## src/rtl/t_ff_count_ctrl.sv

```systemverilog
// Up/down counter built on a bank of four T flip-flops, sequenced by a small FSM.
// The FSM decides, every cycle, which bits of the bank toggle.
//
// Ports:
//   clk    - single clock; all state changes on its rising edge
//   clear  - synchronous active-high reset
//   start  - start from IDLE (latches up_dn/limit) or resume from PAUSE
//   stop   - pause request while running
//   up_dn  - direction, 1 = up, 0 = down; sampled on an accepted start from IDLE
//   limit  - terminal value; sampled on an accepted start from IDLE
//   count  - registered count held by the T-FF bank
//   t_en   - combinational toggle enables applied to the bank this cycle
//   busy   - high while running or paused
//   done   - registered one-cycle completion pulse
//
// Build option: define AUTO_RELOAD_EN to make the counter reload its start value on
// reaching the terminal value and keep running instead of passing through DONE.

module t_ff_count_ctrl (
  input  logic       clk,
  input  logic       clear,
  input  logic       start,
  input  logic       stop,
  input  logic       up_dn,
  input  logic [3:0] limit,
  output logic [3:0] count,
  output logic [3:0] t_en,
  output logic       busy,
  output logic       done
);

  typedef enum logic [1:0] {
    StIdle  = 2'd0,
    StRun   = 2'd1,
    StPause = 2'd2,
    StDone  = 2'd3
  } state_e;

  state_e     state_q, state_d;
  logic [3:0] count_q;
  logic [3:0] lim_q, lim_d;
  logic       dir_q, dir_d;
  logic       done_q, done_d;

  logic       load;
  logic [3:0] load_val;
  logic [3:0] term;
  logic       at_term;
  logic [3:0] step_en;

  assign term    = dir_q ? lim_q : 4'd0;
  assign at_term = (count_q == term);

  // Ripple-carry style enables: bit i toggles when all lower bits are 1 (up) or 0 (down).
  always_comb begin
    step_en[0] = 1'b1;
    for (int i = 1; i < 4; i++) begin
      step_en[i] = step_en[i-1] & (dir_q ? count_q[i-1] : ~count_q[i-1]);
    end
  end

  // State register and T-FF bank.
  always_ff @(posedge clk) begin
    if (clear) begin
      state_q <= StIdle;
      count_q <= 4'd0;
      lim_q   <= 4'd0;
      dir_q   <= 1'b1;
      done_q  <= 1'b0;
    end else begin
      state_q <= state_d;
      count_q <= load ? load_val : (count_q ^ t_en);
      lim_q   <= lim_d;
      dir_q   <= dir_d;
      done_q  <= done_d;
    end
  end

  // Next-state logic.
  always_comb begin
    state_d  = state_q;
    load     = 1'b0;
    load_val = 4'd0;
    dir_d    = dir_q;
    lim_d    = lim_q;
    done_d   = 1'b0;
    unique case (state_q)
      StIdle: begin
        if (start) begin
          state_d  = StRun;
          load     = 1'b1;
          dir_d    = up_dn;
          lim_d    = limit;
          load_val = up_dn ? 4'd0 : limit;
        end
      end
      StRun: begin
        // Terminal check wins over stop.
        if (at_term) begin
`ifdef AUTO_RELOAD_EN
          load     = 1'b1;
          load_val = dir_q ? 4'd0 : lim_q;
          done_d   = 1'b1;
`else
          state_d  = StDone;
          done_d   = 1'b1;
`endif
        end else if (stop) begin
          state_d = StPause;
        end
      end
      StPause: begin
        if (start) begin
          state_d = StRun;
        end
      end
      StDone: begin
        state_d = StIdle;
      end
      default: begin
        state_d = StIdle;
      end
    endcase
  end

  // Outputs.
  always_comb begin
    t_en = 4'd0;
    if (!clear && (state_q == StRun) && !at_term && !stop) begin
      t_en = step_en;
    end
    busy  = !clear && ((state_q == StRun) || (state_q == StPause));
    done  = done_q;
    count = count_q;
  end

endmodule

```

## config.mk

```make
export PLATFORM = ihp-sg13g2
export DESIGN_NAME = t_ff_count_ctrl
export DESIGN_NICKNAME = d
export VERILOG_FILES = /design/src/rtl/t_ff_count_ctrl.sv
export SDC_FILE = /design/constraint.sdc
export NUM_CORES = 1
export LEC_CHECK = 0
export BUFFER_PORTS_ARGS = -buffer_cell sg13g2_buf_2
export CORE_ASPECT_RATIO = 1.1
export CORE_MARGIN = 20
export CORE_UTILIZATION = 35
export CTS_BUF_LIST = sg13g2_buf_16
export DETAILED_ROUTE_END_ITERATION = 16
export PLACE_DENSITY = 0.61
export SYNTH_ARGS = -nofsm -noshare
export SYNTH_HDL_FRONTEND = slang
export SYNTH_SLANG_ARGS = --single-unit
```

## constraint.sdc

```tcl
create_clock -name clk -period 1.25 [get_ports clk]
set_clock_uncertainty 0.2 [all_clocks]
set_input_delay 0.125 -clock clk [delete_from_list [all_inputs] [get_ports clk]]
set_output_delay 0.125 -clock clk [all_outputs]
set_load 0.01 [all_outputs]
```

Yosys cells after proc, flatten, opt, wreduce, memory -nomap -nowiden --
Cells that the tools add are included.
Operators by class: eq/ne operators 6, multiplexer cells 16, bitwise logic cells 7, reductions and logical operators 13
Operator list (number):
- two-way mux 4 bit | 6
- two-way mux 1 bit | 6
- two-way mux 2 bit | 3
- case mux 2 bit (3 select lines) | 1
- == test 2 bit (second input constant) | 2
- == test 4 bit | 1
- logical AND 1 bit | 4
- NOT 1 bit | 4
- AND reduction 2 bit | 2
- OR reduction 2 bit | 2
- bitwise XOR 4 bit | 1
- zero test 1 bit | 3
- != test 3 bit (second input constant) | 1
- bitwise AND 1 bit | 2
- == test 2 x 1 -> 1 bit (second input constant) | 1
- zero test 2 bit | 1
- != test 2 x 1 -> 1 bit (second input constant) | 1
- logical OR 1 bit | 1
Storage, ports and cells: register bits 12, output and inout bits 10, logic and storage cells 47

Longest topological paths before layout --
Gate-level depths: netlist of run 1.
word-level depth 8, mapped depth 8, depth with buffers taken out 6

Least setup slack after synthesis of run 1 --
OpenSTA, ideal clock, no wires.
path kind reg-to-reg, start point register count_q[0], in the netlist count[0], end point register state_q[0], setup time 125 ps, data arrival time 968 ps, setup slack -44 ps, stages on the path, launching flop included 9, path buffers 2, clock period less this slack 1294 ps, cell sequence dfrbpq_1 > buf_8 > nor2b_2 > nor4_2 > o21ai_1 > or2_1 > buf_4 > a21o_1 > a21oi_2
Between the ends: word-level cells in the longest chain between the ends 3
RTL lines:
- from (decl) | line 40 | logic [3:0] count_q;
- from (signal assigned) | line 72 | count_q <= load ? load_val : (count_q ^ t_en);
- == test 4 bit (*) | line 52 | assign at_term = (count_q == term);
- two-way mux 2 bit or != test 3 bit (tied branches)
- case mux 2 bit (3 select lines) or AND reduction 2 bit (tied branches)
- to (signal assigned) | line 65 | state_q <= StIdle;
- to (signal assigned) | line 71 | state_q <= state_d;
- to (decl) | line 39 | state_e state_q, state_d;
Mark *: on every way between the ends. The rest lies on a longest branch, timed or not. A chain may end at the register's enable or synchronous reset.

Final worst setup path of run 1 --
start point register lim_q[0], end point output t_en[2]
Between the ends: word-level cells in the longest chain between the ends 6
RTL lines:
- from (decl) | line 41 | logic [3:0] lim_q, lim_d;
- from (signal assigned) | line 73 | lim_q <= lim_d;
- two-way mux 4 bit | line 51 | assign term = dir_q ? lim_q : 4'd0;
- == test 4 bit | line 52
- zero test 1 bit | line 129 | if (!clear && (state_q == StRun) && !at_term && !stop) begin
- logical AND 1 bit (2 in series) | line 129
- two-way mux 4 bit | line 129
- to (decl) | line 27 | output logic [3:0] t_en,
Every way passes these cells.

==> impl_metrics.csv, run 1 <==
group,metric,value,unit
place,gp_congestion,0.477,
global_route,grt_first_pass_wirelength,5.74,mm
worst_hold_path,holdCritStartpoint,"start",
pwr,clockPowerShare,35.4,%
final_layout,fill_cells,260,
die,dieArea,11900,um2
route,dr_wl_metal3,1.58,mm
clocking,clock_tree.root_cell,"buf_16",
timing,max_freq,0.720,GHz
pwr,vdd_drop_max,13.3,mV
pwr,pwr-share-seq,43.4,%
die,fp.dieH,112,um
timing,setup_viol,11,
critical_path,r2r-start,"lim_q[0]",
route,drt-total-wl,3.63,mm
critical_path,criticalPathCategory,"reg -> out",
route,highest_layer,"Metal4",
critical_path,crit_fanout,4,
clocking,clkLatencyLatePin,0.12,ns
worst_hold_path,min_to,"state_q[1]",
pwr,cellPowerDensity,557,nW/um2
critical_path,regToRegSetupSlack,-0.12,ns
synthesis,synth_flop_cell,"dfrbpq_1",
synthesis,yosysTopAreaCell,"dfrbpq_1",
global_route,grt_max_degree,9,
critical_path,critPathLaunchType,"flip-flop",
global_route,grt_pass1_vias,942,
worst_hold_path,min_path_cells,3,
pwr,intPower,1050,uW
route,ant_nets,0,
synthesis,synth_common_cells,"dfrbpq_1 (12), nand2_1 (11), inv_1 (8), a21oi_1 (7), o21ai_1 (7)",
outcome,failed_checks,"negative setup slack",
synthesis,synth-seq-cells,12,
timing,worst_slack,-0.138,ns
clocking,clk_path_buf_depth,2,
critical_path,slowest_stage,"dfrbpq_2",
timing,finalCritPeriodShare,111,%
final_layout,layout-drive-gt1-share,32.2,%
global_route,track_usage,4.43,%
die,core,4440,um2
critical_path,arrival,1.06,ns
die,ios,19,
clocking,clkTransAtPathRegs,0.02,ns
pwr,p_leak,0.145,uW
synthesis,synth_cell_type_count,30,
route,drt-initial-drc-count,26,
pwr,comb_power_share,21.2,%
critical_path,reg2reg_to,"state_q[1]",
die,n_tap_cell,0,
critical_path,reg2reg_depth,8,
place,dp_hpwl,2.80,mm
timing,period_needed,1.39,ns
synthesis,syn-instance-count,112,
timing,drv_slew,0,
die,start_util,37.3,%
die,fp-row-count,18,
route,avgViaCountPerCell,5.39,
global_route,overflow,0,
final_layout,seq_area,604,um2
timing,grt_setup_unrepaired,"true",
timing,worst_slew_pin_slew,0.198,ns
final_layout,nets,191,
route,drt-metal2-wl,1.93,mm
final_layout,area_delta_synth_final,41.7,%
clocking,cts_sinks,12,
pwr,p_sw_share,19.8,%
critical_path,path_cells,"nor2b_2 -> nor4_2 -> o21ai_1 -> or2_1 -> buf_8 -> and2_1 -> buf_2",
route,drc,0,
route,num_vias,970,
place,io_buffer_count,18,
synthesis,synth_most_common_cell,"dfrbpq_1",
timing,drv_fanout,0,
timing,maxSlewHeadroom,92.1,%
synthesis,yosysSeqAreaShare,35.5,%
synthesis,yosysTopAreaCellShare,35.5,%
route,routedWlPerCell,20.2,um
die,die_width,106,um
critical_path,cpPeakStageDelay,0.18,ns
timing,final-hold-violation-count,0,
place,dp_slack,-0.0846,ns
job,cap_viol_max_count,0,
global_route,antenna_found_initial,0,
synthesis,yosys_warnings,1,
route,metal4_wirelength,120,um
synthesis,synthTopCellsByArea,"dfrbpq_1 (35%), nor4_2 (5.3%), nand2_1 (4.8%)",
route,drtPass1Iterations,4,
synthesis,avgSynthCellArea,14.8,um2
pwr,p_sw,260,uW
clocking,htreeDepth,1,
critical_path,required,0.93,ns
clocking,numCtsBuffers,3,
synthesis,synth_area,1660,um2
final_layout,insertedDiodeCount,0,
critical_path,setup.worst_path.end_class,"output pin",
clocking,cts_tree,"done",
outcome,outcome,"complete, but fails checks",
pwr,finalPower,1310,uW
worst_hold_path,hp-class,"in -> reg",
final_layout,multiInputGateArea,927,um2
-- state kept, by name, summed over array words and instances (netlist names) --
register  flops
dir_q         1
lim_q         4
state_q       2
count         4
done          1
-- worst max-delay path, delay by kind of cell (launching register included) --
family	cells	cell delay, ns
AOI/OAI and AO/OA	1	0.15
and+or+nand+nor	4	0.44
buffers and inverters	2	0.17
DFF	1	0.18
-- repair_timing --
| item | 4_1_cts | 5_1_grt |
|---|---|---|
| endpoints found under the setup margin | 11 | 11 |
| resized for setup | 6 | 6 |
| hold buffers | 4 | 0 |
| pin swaps | 4 | 11 |
| setup buffers | 8 | 4 |
| hold endpoints to repair | 5 | 0 |
-- power by group through the flow --
stage / sequential, uW / clock, uW / combinational, uW
after floorplan: 568 / 0 / 161
after global placement: 568 / 0 / 216
after detailed placement: 570 / 0 / 218
after CTS: 567 / 472 / 263
after global routing: 570 / 487 / 305
final: 568 / 464 / 277
-- metrics by stage --
step                setup TNS, ns  area [um2]  cells  utilization (%)  hold WS, ns
finish                      -1.08        2350    180             52.9       0.0282
CTS                        -0.794        2310    177             52.0       0.0250
global route                -1.72        2350    180             52.9       0.0317
global placement           -0.604        2030    164             45.7        0.103
floorplan                 -0.0385        1750    123                -      -0.0172
detailed placement         -0.594        2030    164             45.7        0.110
-- layer usage --
layer   global-route usage, %  up-vias
Metal4                      0        0
Metal5                      0        -
Metal3                   6.93       25
Metal2                   11.3      429
Metal1                      -      516
-- cell usage in the layout, fill, tap and decap left out, types with 6 or more instances in the layout --
master,netlist,layout
buf_2,0,22
nand2_1,11,11
o21ai_1,7,7
tiehi,1,12
and2_1,6,6
inv_1,8,8
a21oi_1,7,7
dfrbpq_2,0,9
buf_1,1,31
-- kinds of logic after synthesis --
logic type,synth area share (%)
AO/OA/AOI/OAI,15.3
XOR/XNOR,1.75
buffers and inverters,9.08
flip-flops,35.5
multiplexers,1.09
other,0.438
AND/OR/NAND/NOR,36.9
-- layout make-up --
class                      instances  area share [%]
clock buffer                       3            5.79
inverter                           8            1.85
multi-input combinational         85            39.5
sequential                        12            25.7
tie                               12            3.71
timing repair buffer              60            23.5
-- how the worst max path moves through the flow --
stage	start	cells after the start	slack, ns	to
after global placement	lim_q[2]	7	-0.09	count[1]
final	lim_q[0]	7	-0.14	t_en[2]
after global routing	lim_q[0]	7	-0.20	t_en[3]
after detailed placement	lim_q[2]	7	-0.08	count[1]
after CTS	lim_q[1]	7	-0.11	t_en[3]
after floorplan	count[1]	8	-0.02	state_q[0]
Note: power is estimated with default switching activity, not from simulation.
==> inputs of run 2 (changes only) <==
Settings changed: CTS_BUF_LIST sg13g2_buf_16 to not set, PLACE_DENSITY 0.61 to 0.59, SLEW_MARGIN set to 20.
==> run 2 against run 1 <==
Against the previous run:
- sequential power fell by 2%
- first-iteration DRC count up 120%
- clock power fell by 68%
- the run still ends with negative setup slack unresolved
- critical path depth is the same
- final area down 0.31%
- setup slack worse by 0.033 ns
- cell count is 3.3% higher
- global-route usage shrank 0.081 points
- worst hold slack got worse by 0.011 ns
- sequential share of layout area fell by 0.075 points
==> impl_metrics.csv, run 2 (same netlist as run 1, synthesis figures left out) <==
group,metric,value,unit
clocking,clkTransAtPathRegs,0.08,ns
timing,worst_slew_pin_slew,0.212,ns
timing,fin_hold_ws,0.0177,ns
global_route,track_usage,4.35,%
pwr,p_leak,0.143,uW
route,drc,0,
timing,drv_fanout,0,
clocking,cts_tree,"done",
final_layout,final_common_cell,"buf_1",
route,drt-initial-drc-count,57,
pwr,vdd_drop_max,3.39,mV
route,ant_nets,0,
critical_path,crit_fanout,3,
clocking,cts_sinks,12,
critical_path,regToRegSetupSlack,-0.16,ns
place,placed_cell_area,1990,um2
clocking,clkLatencyLatePin,0.17,ns
critical_path,criticalPathCategory,"reg -> out",
die,core,4440,um2
critical_path,setup.worst_path.end_class,"output pin",
critical_path,slowest_stage,"dfrbpq_1",
route,drtPass1Iterations,4,
route,routedWlPerCell,20.2,um
place,dp_hpwl,2.74,mm
outcome,outcome,"complete, but fails checks",
die,fp-row-count,18,
outcome,failed_checks,"negative setup slack",
worst_hold_path,holdCritStartpoint,"stop",
final_layout,design_area,2340,um2
timing,worst_slack,-0.171,ns
route,drt-total-wl,3.76,mm
critical_path,critPathLaunchType,"flip-flop",
timing,final-hold-violation-count,0,
critical_path,arrival,1.10,ns
critical_path,critPathLaunch,"lim_q[3]",
die,n_tap_cell,0,
place,gp_congestion,0.476,
global_route,grt_max_degree,9,
route,drt-metal2-wl,1.94,mm
timing,maxSlewHeadroom,91.5,%
global_route,grt_pass1_vias,969,
final_layout,insertedDiodeCount,0,
global_route,antenna_found_initial,0,
route,num_vias,1016,
die,die_width,106,um
timing,finalCritPeriodShare,114,%
critical_path,cp_num_buf_inv,2,
clocking,clock_tree.root_cell,"buf_2",
clocking,clk_path_buf_depth,2,
global_route,overflow,0,
job,cap_viol_max_count,0,
final_layout,layout-drive-gt1-share,32.8,%
timing,setup_viol,12,
timing,drv_slew,0,
die,start_util,37.3,%
route,dr_wl_metal3,1.68,mm
timing,grt_setup_unrepaired,"true",
die,fp.dieH,112,um
final_layout,utilization,52.7,%
final_layout,area_delta_synth_final,41.2,%
final_layout,nets,196,
route,highest_layer,"Metal4",
pwr,cellPowerDensity,435,nW/um2
timing,max_freq,0.704,GHz
critical_path,path_cells,"nor2b_2 -> nor4_2 -> o21ai_1 -> or2_1 -> buf_2 -> and2_1 -> buf_2",
timing,period_needed,1.42,ns
clocking,htreeDepth,1,
clocking,numCtsBuffers,3,
critical_path,crit_top_cell,"buf_2",
worst_hold_path,hp-class,"in -> reg",
route,avgViaCountPerCell,5.46,
die,dieArea,11900,um2
route,metal4_wirelength,138,um
global_route,grt_first_pass_wirelength,5.70,mm
die,ios,19,
place,io_buffer_count,18,
critical_path,cpPeakStageDelay,0.20,ns
critical_path,crit_family,"simple AND/OR/NAND/NOR gates",
critical_path,required,0.93,ns
final_layout,final_cell_mix,"buf_1 (32), buf_2 (26), tiehi (12)",
critical_path,r2r-start,"lim_q[3]",
==> run 2: cell count changes in the layout (fill, tap and decap cells not counted) <==
cell           change
buf_2              +4
buf_16             -3
buf_8              +2
dfrbpq_1           +2
dfrbpq_2           -2
dlygate4sd3_1      +2
buf_1              +1
nand2b_1           -1
nand2b_2           +1
nor2_1             -1
nor2_2             +1
==> run 2: final cells by class <==
| class | count | area (um2) |
|---|---|---|
| flip-flops and latches | 12 | 601 |
| repair buffers | 65 | 640 |
| inverters | 8 | 43.5 |
| multi-input cells | 85 | 936 |
| tie cells | 12 | 87.1 |
| fillers | 275 | 2100 |
| clock buffers | 4 | 34.5 |
==> run 2: metrics by stage <==
step / TNS (ns) / setup slack [ns] / instances / power, uW
final: -1.20 / -0.171 / 186 / 1020
after CTS: -1.19 / -0.168 / 181 / 983
after floorplan: -0.0385 / -0.0182 / 123 / 728
after global placement: -0.214 / -0.0365 / 157 / 784
after global routing: -2.23 / -0.261 / 186 / 1060
after detailed placement: -0.242 / -0.0509 / 157 / 789
==> run 2: final timing paths <==
check	to	depth (start not counted)
hold reg to reg	lim_q[0]	2
setup / recovery	t_en[3]	7
hold / removal	state_q[0]	3
setup reg to reg	state_q[0]	9
==> run 2: report_power, final <==
part	switching (uW)	internal [uW]
clock	90.2	57.3
sequential	13.5	545
combinational	141	172
total	245	774
==> run 2: routing by layer <==
metal	track usage, %	vias to the layer above
Metal1	-	525
Metal2	10.6	458
Metal3	7.25	33
Metal4	0	0
Metal5	0	-
==> run 2: timing repair <==
action                                  in CTS  in global routing
pin swaps                                   13                  5
gates resized for setup                     10                  6
setup buffers                               15                  7
hold buffers                                 6                  1
endpoints found under the setup margin      10                 14
endpoints found under the hold margin        8                  2
==> run 2: worst reg2reg max path: stages, from the launching register on <==
cell      delay (ns)
dfrbpq_1        0.20
nor2b_2         0.08
nor4_2          0.14
o21ai_1         0.11
or2_1           0.16
buf_8           0.09
buf_2           0.08
buf_8           0.07
a21o_1          0.11
a21oi_2         0.06
==> inputs of run 3 (changes only) <==
Settings changed: CORE_MARGIN 20 to 22.
==> run 3 against run 2 <==
Against the previous run:
- the run still ends with negative setup slack unresolved
- register-to-register slack about the same
- non-clock buffer count rose by 1
- critical path depth stayed put
- sequential share of layout area decreased by 0.27 points
- combinational power is 3% lower
- count of clock-buffer cells in the layout down 1
- worst hold slack got worse by 0.014 ns
- wire length rose by 3.7%
- clock power fell by 7%
- setup slack worse by 0.00074 ns
- power shrank 2.0%
- die area is 7.5% higher
- critical path type unchanged
- critical endpoint is now t_en[2]
- largest power group unchanged
==> impl_metrics.csv, run 3 (same netlist as run 1, synthesis figures left out) <==
group,metric,value,unit
critical_path,reg2reg_depth,9,
die,fp.dieH,116,um
critical_path,setup.worst_path.end_class,"output pin",
critical_path,critPathLaunchType,"flip-flop",
final_layout,area_delta_synth_final,41.9,%
clocking,clkTransAtPathRegs,0.08,ns
timing,grt_setup_unrepaired,"true",
place,gp_congestion,0.491,
worst_hold_path,hp-class,"in -> reg",
pwr,p_sw,240,uW
route,avgViaCountPerCell,5.26,
route,drtPass1Iterations,4,
worst_hold_path,holdCritStartpoint,"stop",
pwr,p_leak,0.144,uW
pwr,comb_power_share,30.5,%
final_layout,design_area,2350,um2
die,n_tap_cell,0,
route,metal4_wirelength,299,um
die,die_width,110,um
route,dr_wl_metal3,1.54,mm
pwr,clockPowerShare,13.7,%
final_layout,final_cell_mix,"buf_2 (31), buf_1 (27), tiehi (12)",
pwr,vdd_drop_max,4.25,mV
die,ios,19,
clocking,clk_path_buf_depth,2,
global_route,grt_max_degree,9,
route,drt-metal2-wl,2.06,mm
critical_path,criticalPathCategory,"reg -> out",
pwr,p_sw_share,24.0,%
route,routedWlPerCell,21.0,um
global_route,antenna_found_initial,0,
worst_hold_path,min_to,"state_q[0]",
timing,max_freq,0.703,GHz
timing,setup_viol,11,
clocking,clock_tree.root_cell,"buf_2",
die,core,4440,um2
final_layout,utilization,53.0,%
pwr,pwr-share-seq,55.8,%
final_layout,layout-drive-gt1-share,33.9,%
timing,drv_fanout,0,
timing,worst_slack,-0.172,ns
place,dp_cells,161,
global_route,grt_pass1_vias,1009,
die,dieArea,12700,um2
global_route,grt_first_pass_wirelength,6.28,mm
pwr,intPower,759,uW
die,start_util,37.3,%
timing,finalCritPeriodShare,114,%
critical_path,r2r-start,"count[1]",
global_route,overflow,0,
final_layout,insertedDiodeCount,0,
timing,maxSlewHeadroom,92.3,%
clocking,cts_tree,"done",
timing,final-hold-violation-count,0,
final_layout,fill_cells,265,
final_layout,nets,197,
timing,drv_slew,0,
timing,worst_slew_pin_slew,0.192,ns
job,cap_viol_max_count,0,
outcome,outcome,"complete, but fails checks",
route,drt-initial-drc-count,69,
route,num_vias,978,
critical_path,arrival,1.10,ns
critical_path,regToRegSetupSlack,-0.16,ns
final_layout,fin_cells,186,
worst_hold_path,min_path_cells,3,
global_route,track_usage,4.40,%
critical_path,reg2reg_to,"state_q[1]",
clocking,htreeDepth,1,
place,dp_hpwl,2.88,mm
critical_path,crit_fanout,4,
timing,period_needed,1.42,ns
timing,fin_hold_ws,0.00348,ns
clocking,cts_sinks,12,
clocking,clkLatencyLatePin,0.17,ns
final_layout,final_common_cell,"buf_2",
pwr,cellPowerDensity,425,nW/um2
route,drt-total-wl,3.90,mm
place,placed_cell_area,2010,um2
route,ant_nets,0,
outcome,failed_checks,"negative setup slack",
route,drc,0,
critical_path,required,0.93,ns
die,fp-row-count,18,
place,io_buffer_count,18,
clocking,numCtsBuffers,3,
[run 3: changes by cell type in the layout (fill, tap and decap cells not counted), moves of 2 or more]
cell / delta
dfrbpq_1: +2
buf_2: +5
dfrbpq_2: -2
buf_1: -5
[run 3: per-stage QoR]
stage | setup WS [ns] | power (uW) | setup TNS (ns)
3_5_place_dp | -0.0342 | 795 | -0.0876
2_1_floorplan | -0.0182 | 728 | -0.0385
6_report | -0.172 | 999 | -1.39
4_1_cts | -0.137 | 967 | -1.06
3_3_place_gp | -0.00546 | 793 | -0.00546
5_1_grt | -0.246 | 1040 | -2.19
[run 3: critical path: stages (launching register included)]
cell and delay (ns):
dfrbpq_2 0.24, or2_1 0.12, a22oi_1 0.08, o21ai_1 0.09, or2_1 0.16, buf_8 0.09, and2_1 0.07, buf_2 0.08
[run 3: metal layers]
| metal | GRT usage (%) | vias to the layer above | part of all wire, % |
|---|---|---|---|
| Metal5 | 0 | - | 0 |
| Metal4 | 0 | 0 | 7.7 |
| Metal3 | 6.59 | 50 | 39 |
| Metal2 | 11.7 | 404 | 53 |
| Metal1 | - | 524 | - |
[run 3: final cells by class]
class                   count  area [um2]  area share (%)
multi-input cells          85         933            39.6
repair buffers             66         666            28.3
flip-flops and latches     12         597            25.4
tie cells                  12        87.1            3.70
inverters                   8        43.5            1.85
clock buffers               3        27.2            1.16
[run 3: power by group through the flow]
| stage | registers, uW | clock network (uW) | logic [uW] |
|---|---|---|---|
| 6_report | 558 | 137 | 305 |
| 3_3_place_gp | 567 | 0 | 226 |
| 3_5_place_dp | 568 | 0 | 227 |
| 4_1_cts | 556 | 142 | 270 |
| 2_1_floorplan | 568 | 0 | 161 |
| 5_1_grt | 558 | 153 | 333 |
[run 3: worst max-delay path by stage]
stage	depth (start not counted)	slack (ns)	end	from
2_1_floorplan	8	-0.02	state_q[0]	count[1]
4_1_cts	7	-0.14	t_en[2]	lim_q[0]
6_report	7	-0.17	t_en[2]	count[1]
5_1_grt	7	-0.25	t_en[2]	count[1]
3_5_place_dp	7	-0.03	t_en[3]	lim_q[3]
3_3_place_gp	7	-0.005	t_en[3]	lim_q[3]
[run 3: repair_timing]
item,in CTS,in global routing
setup buffers,14,6
gates resized for setup,7,14
hold buffers,6,1
setup endpoints to repair,10,16
endpoints found under the hold margin,8,1
cloned,0,0
pin swaps,13,11
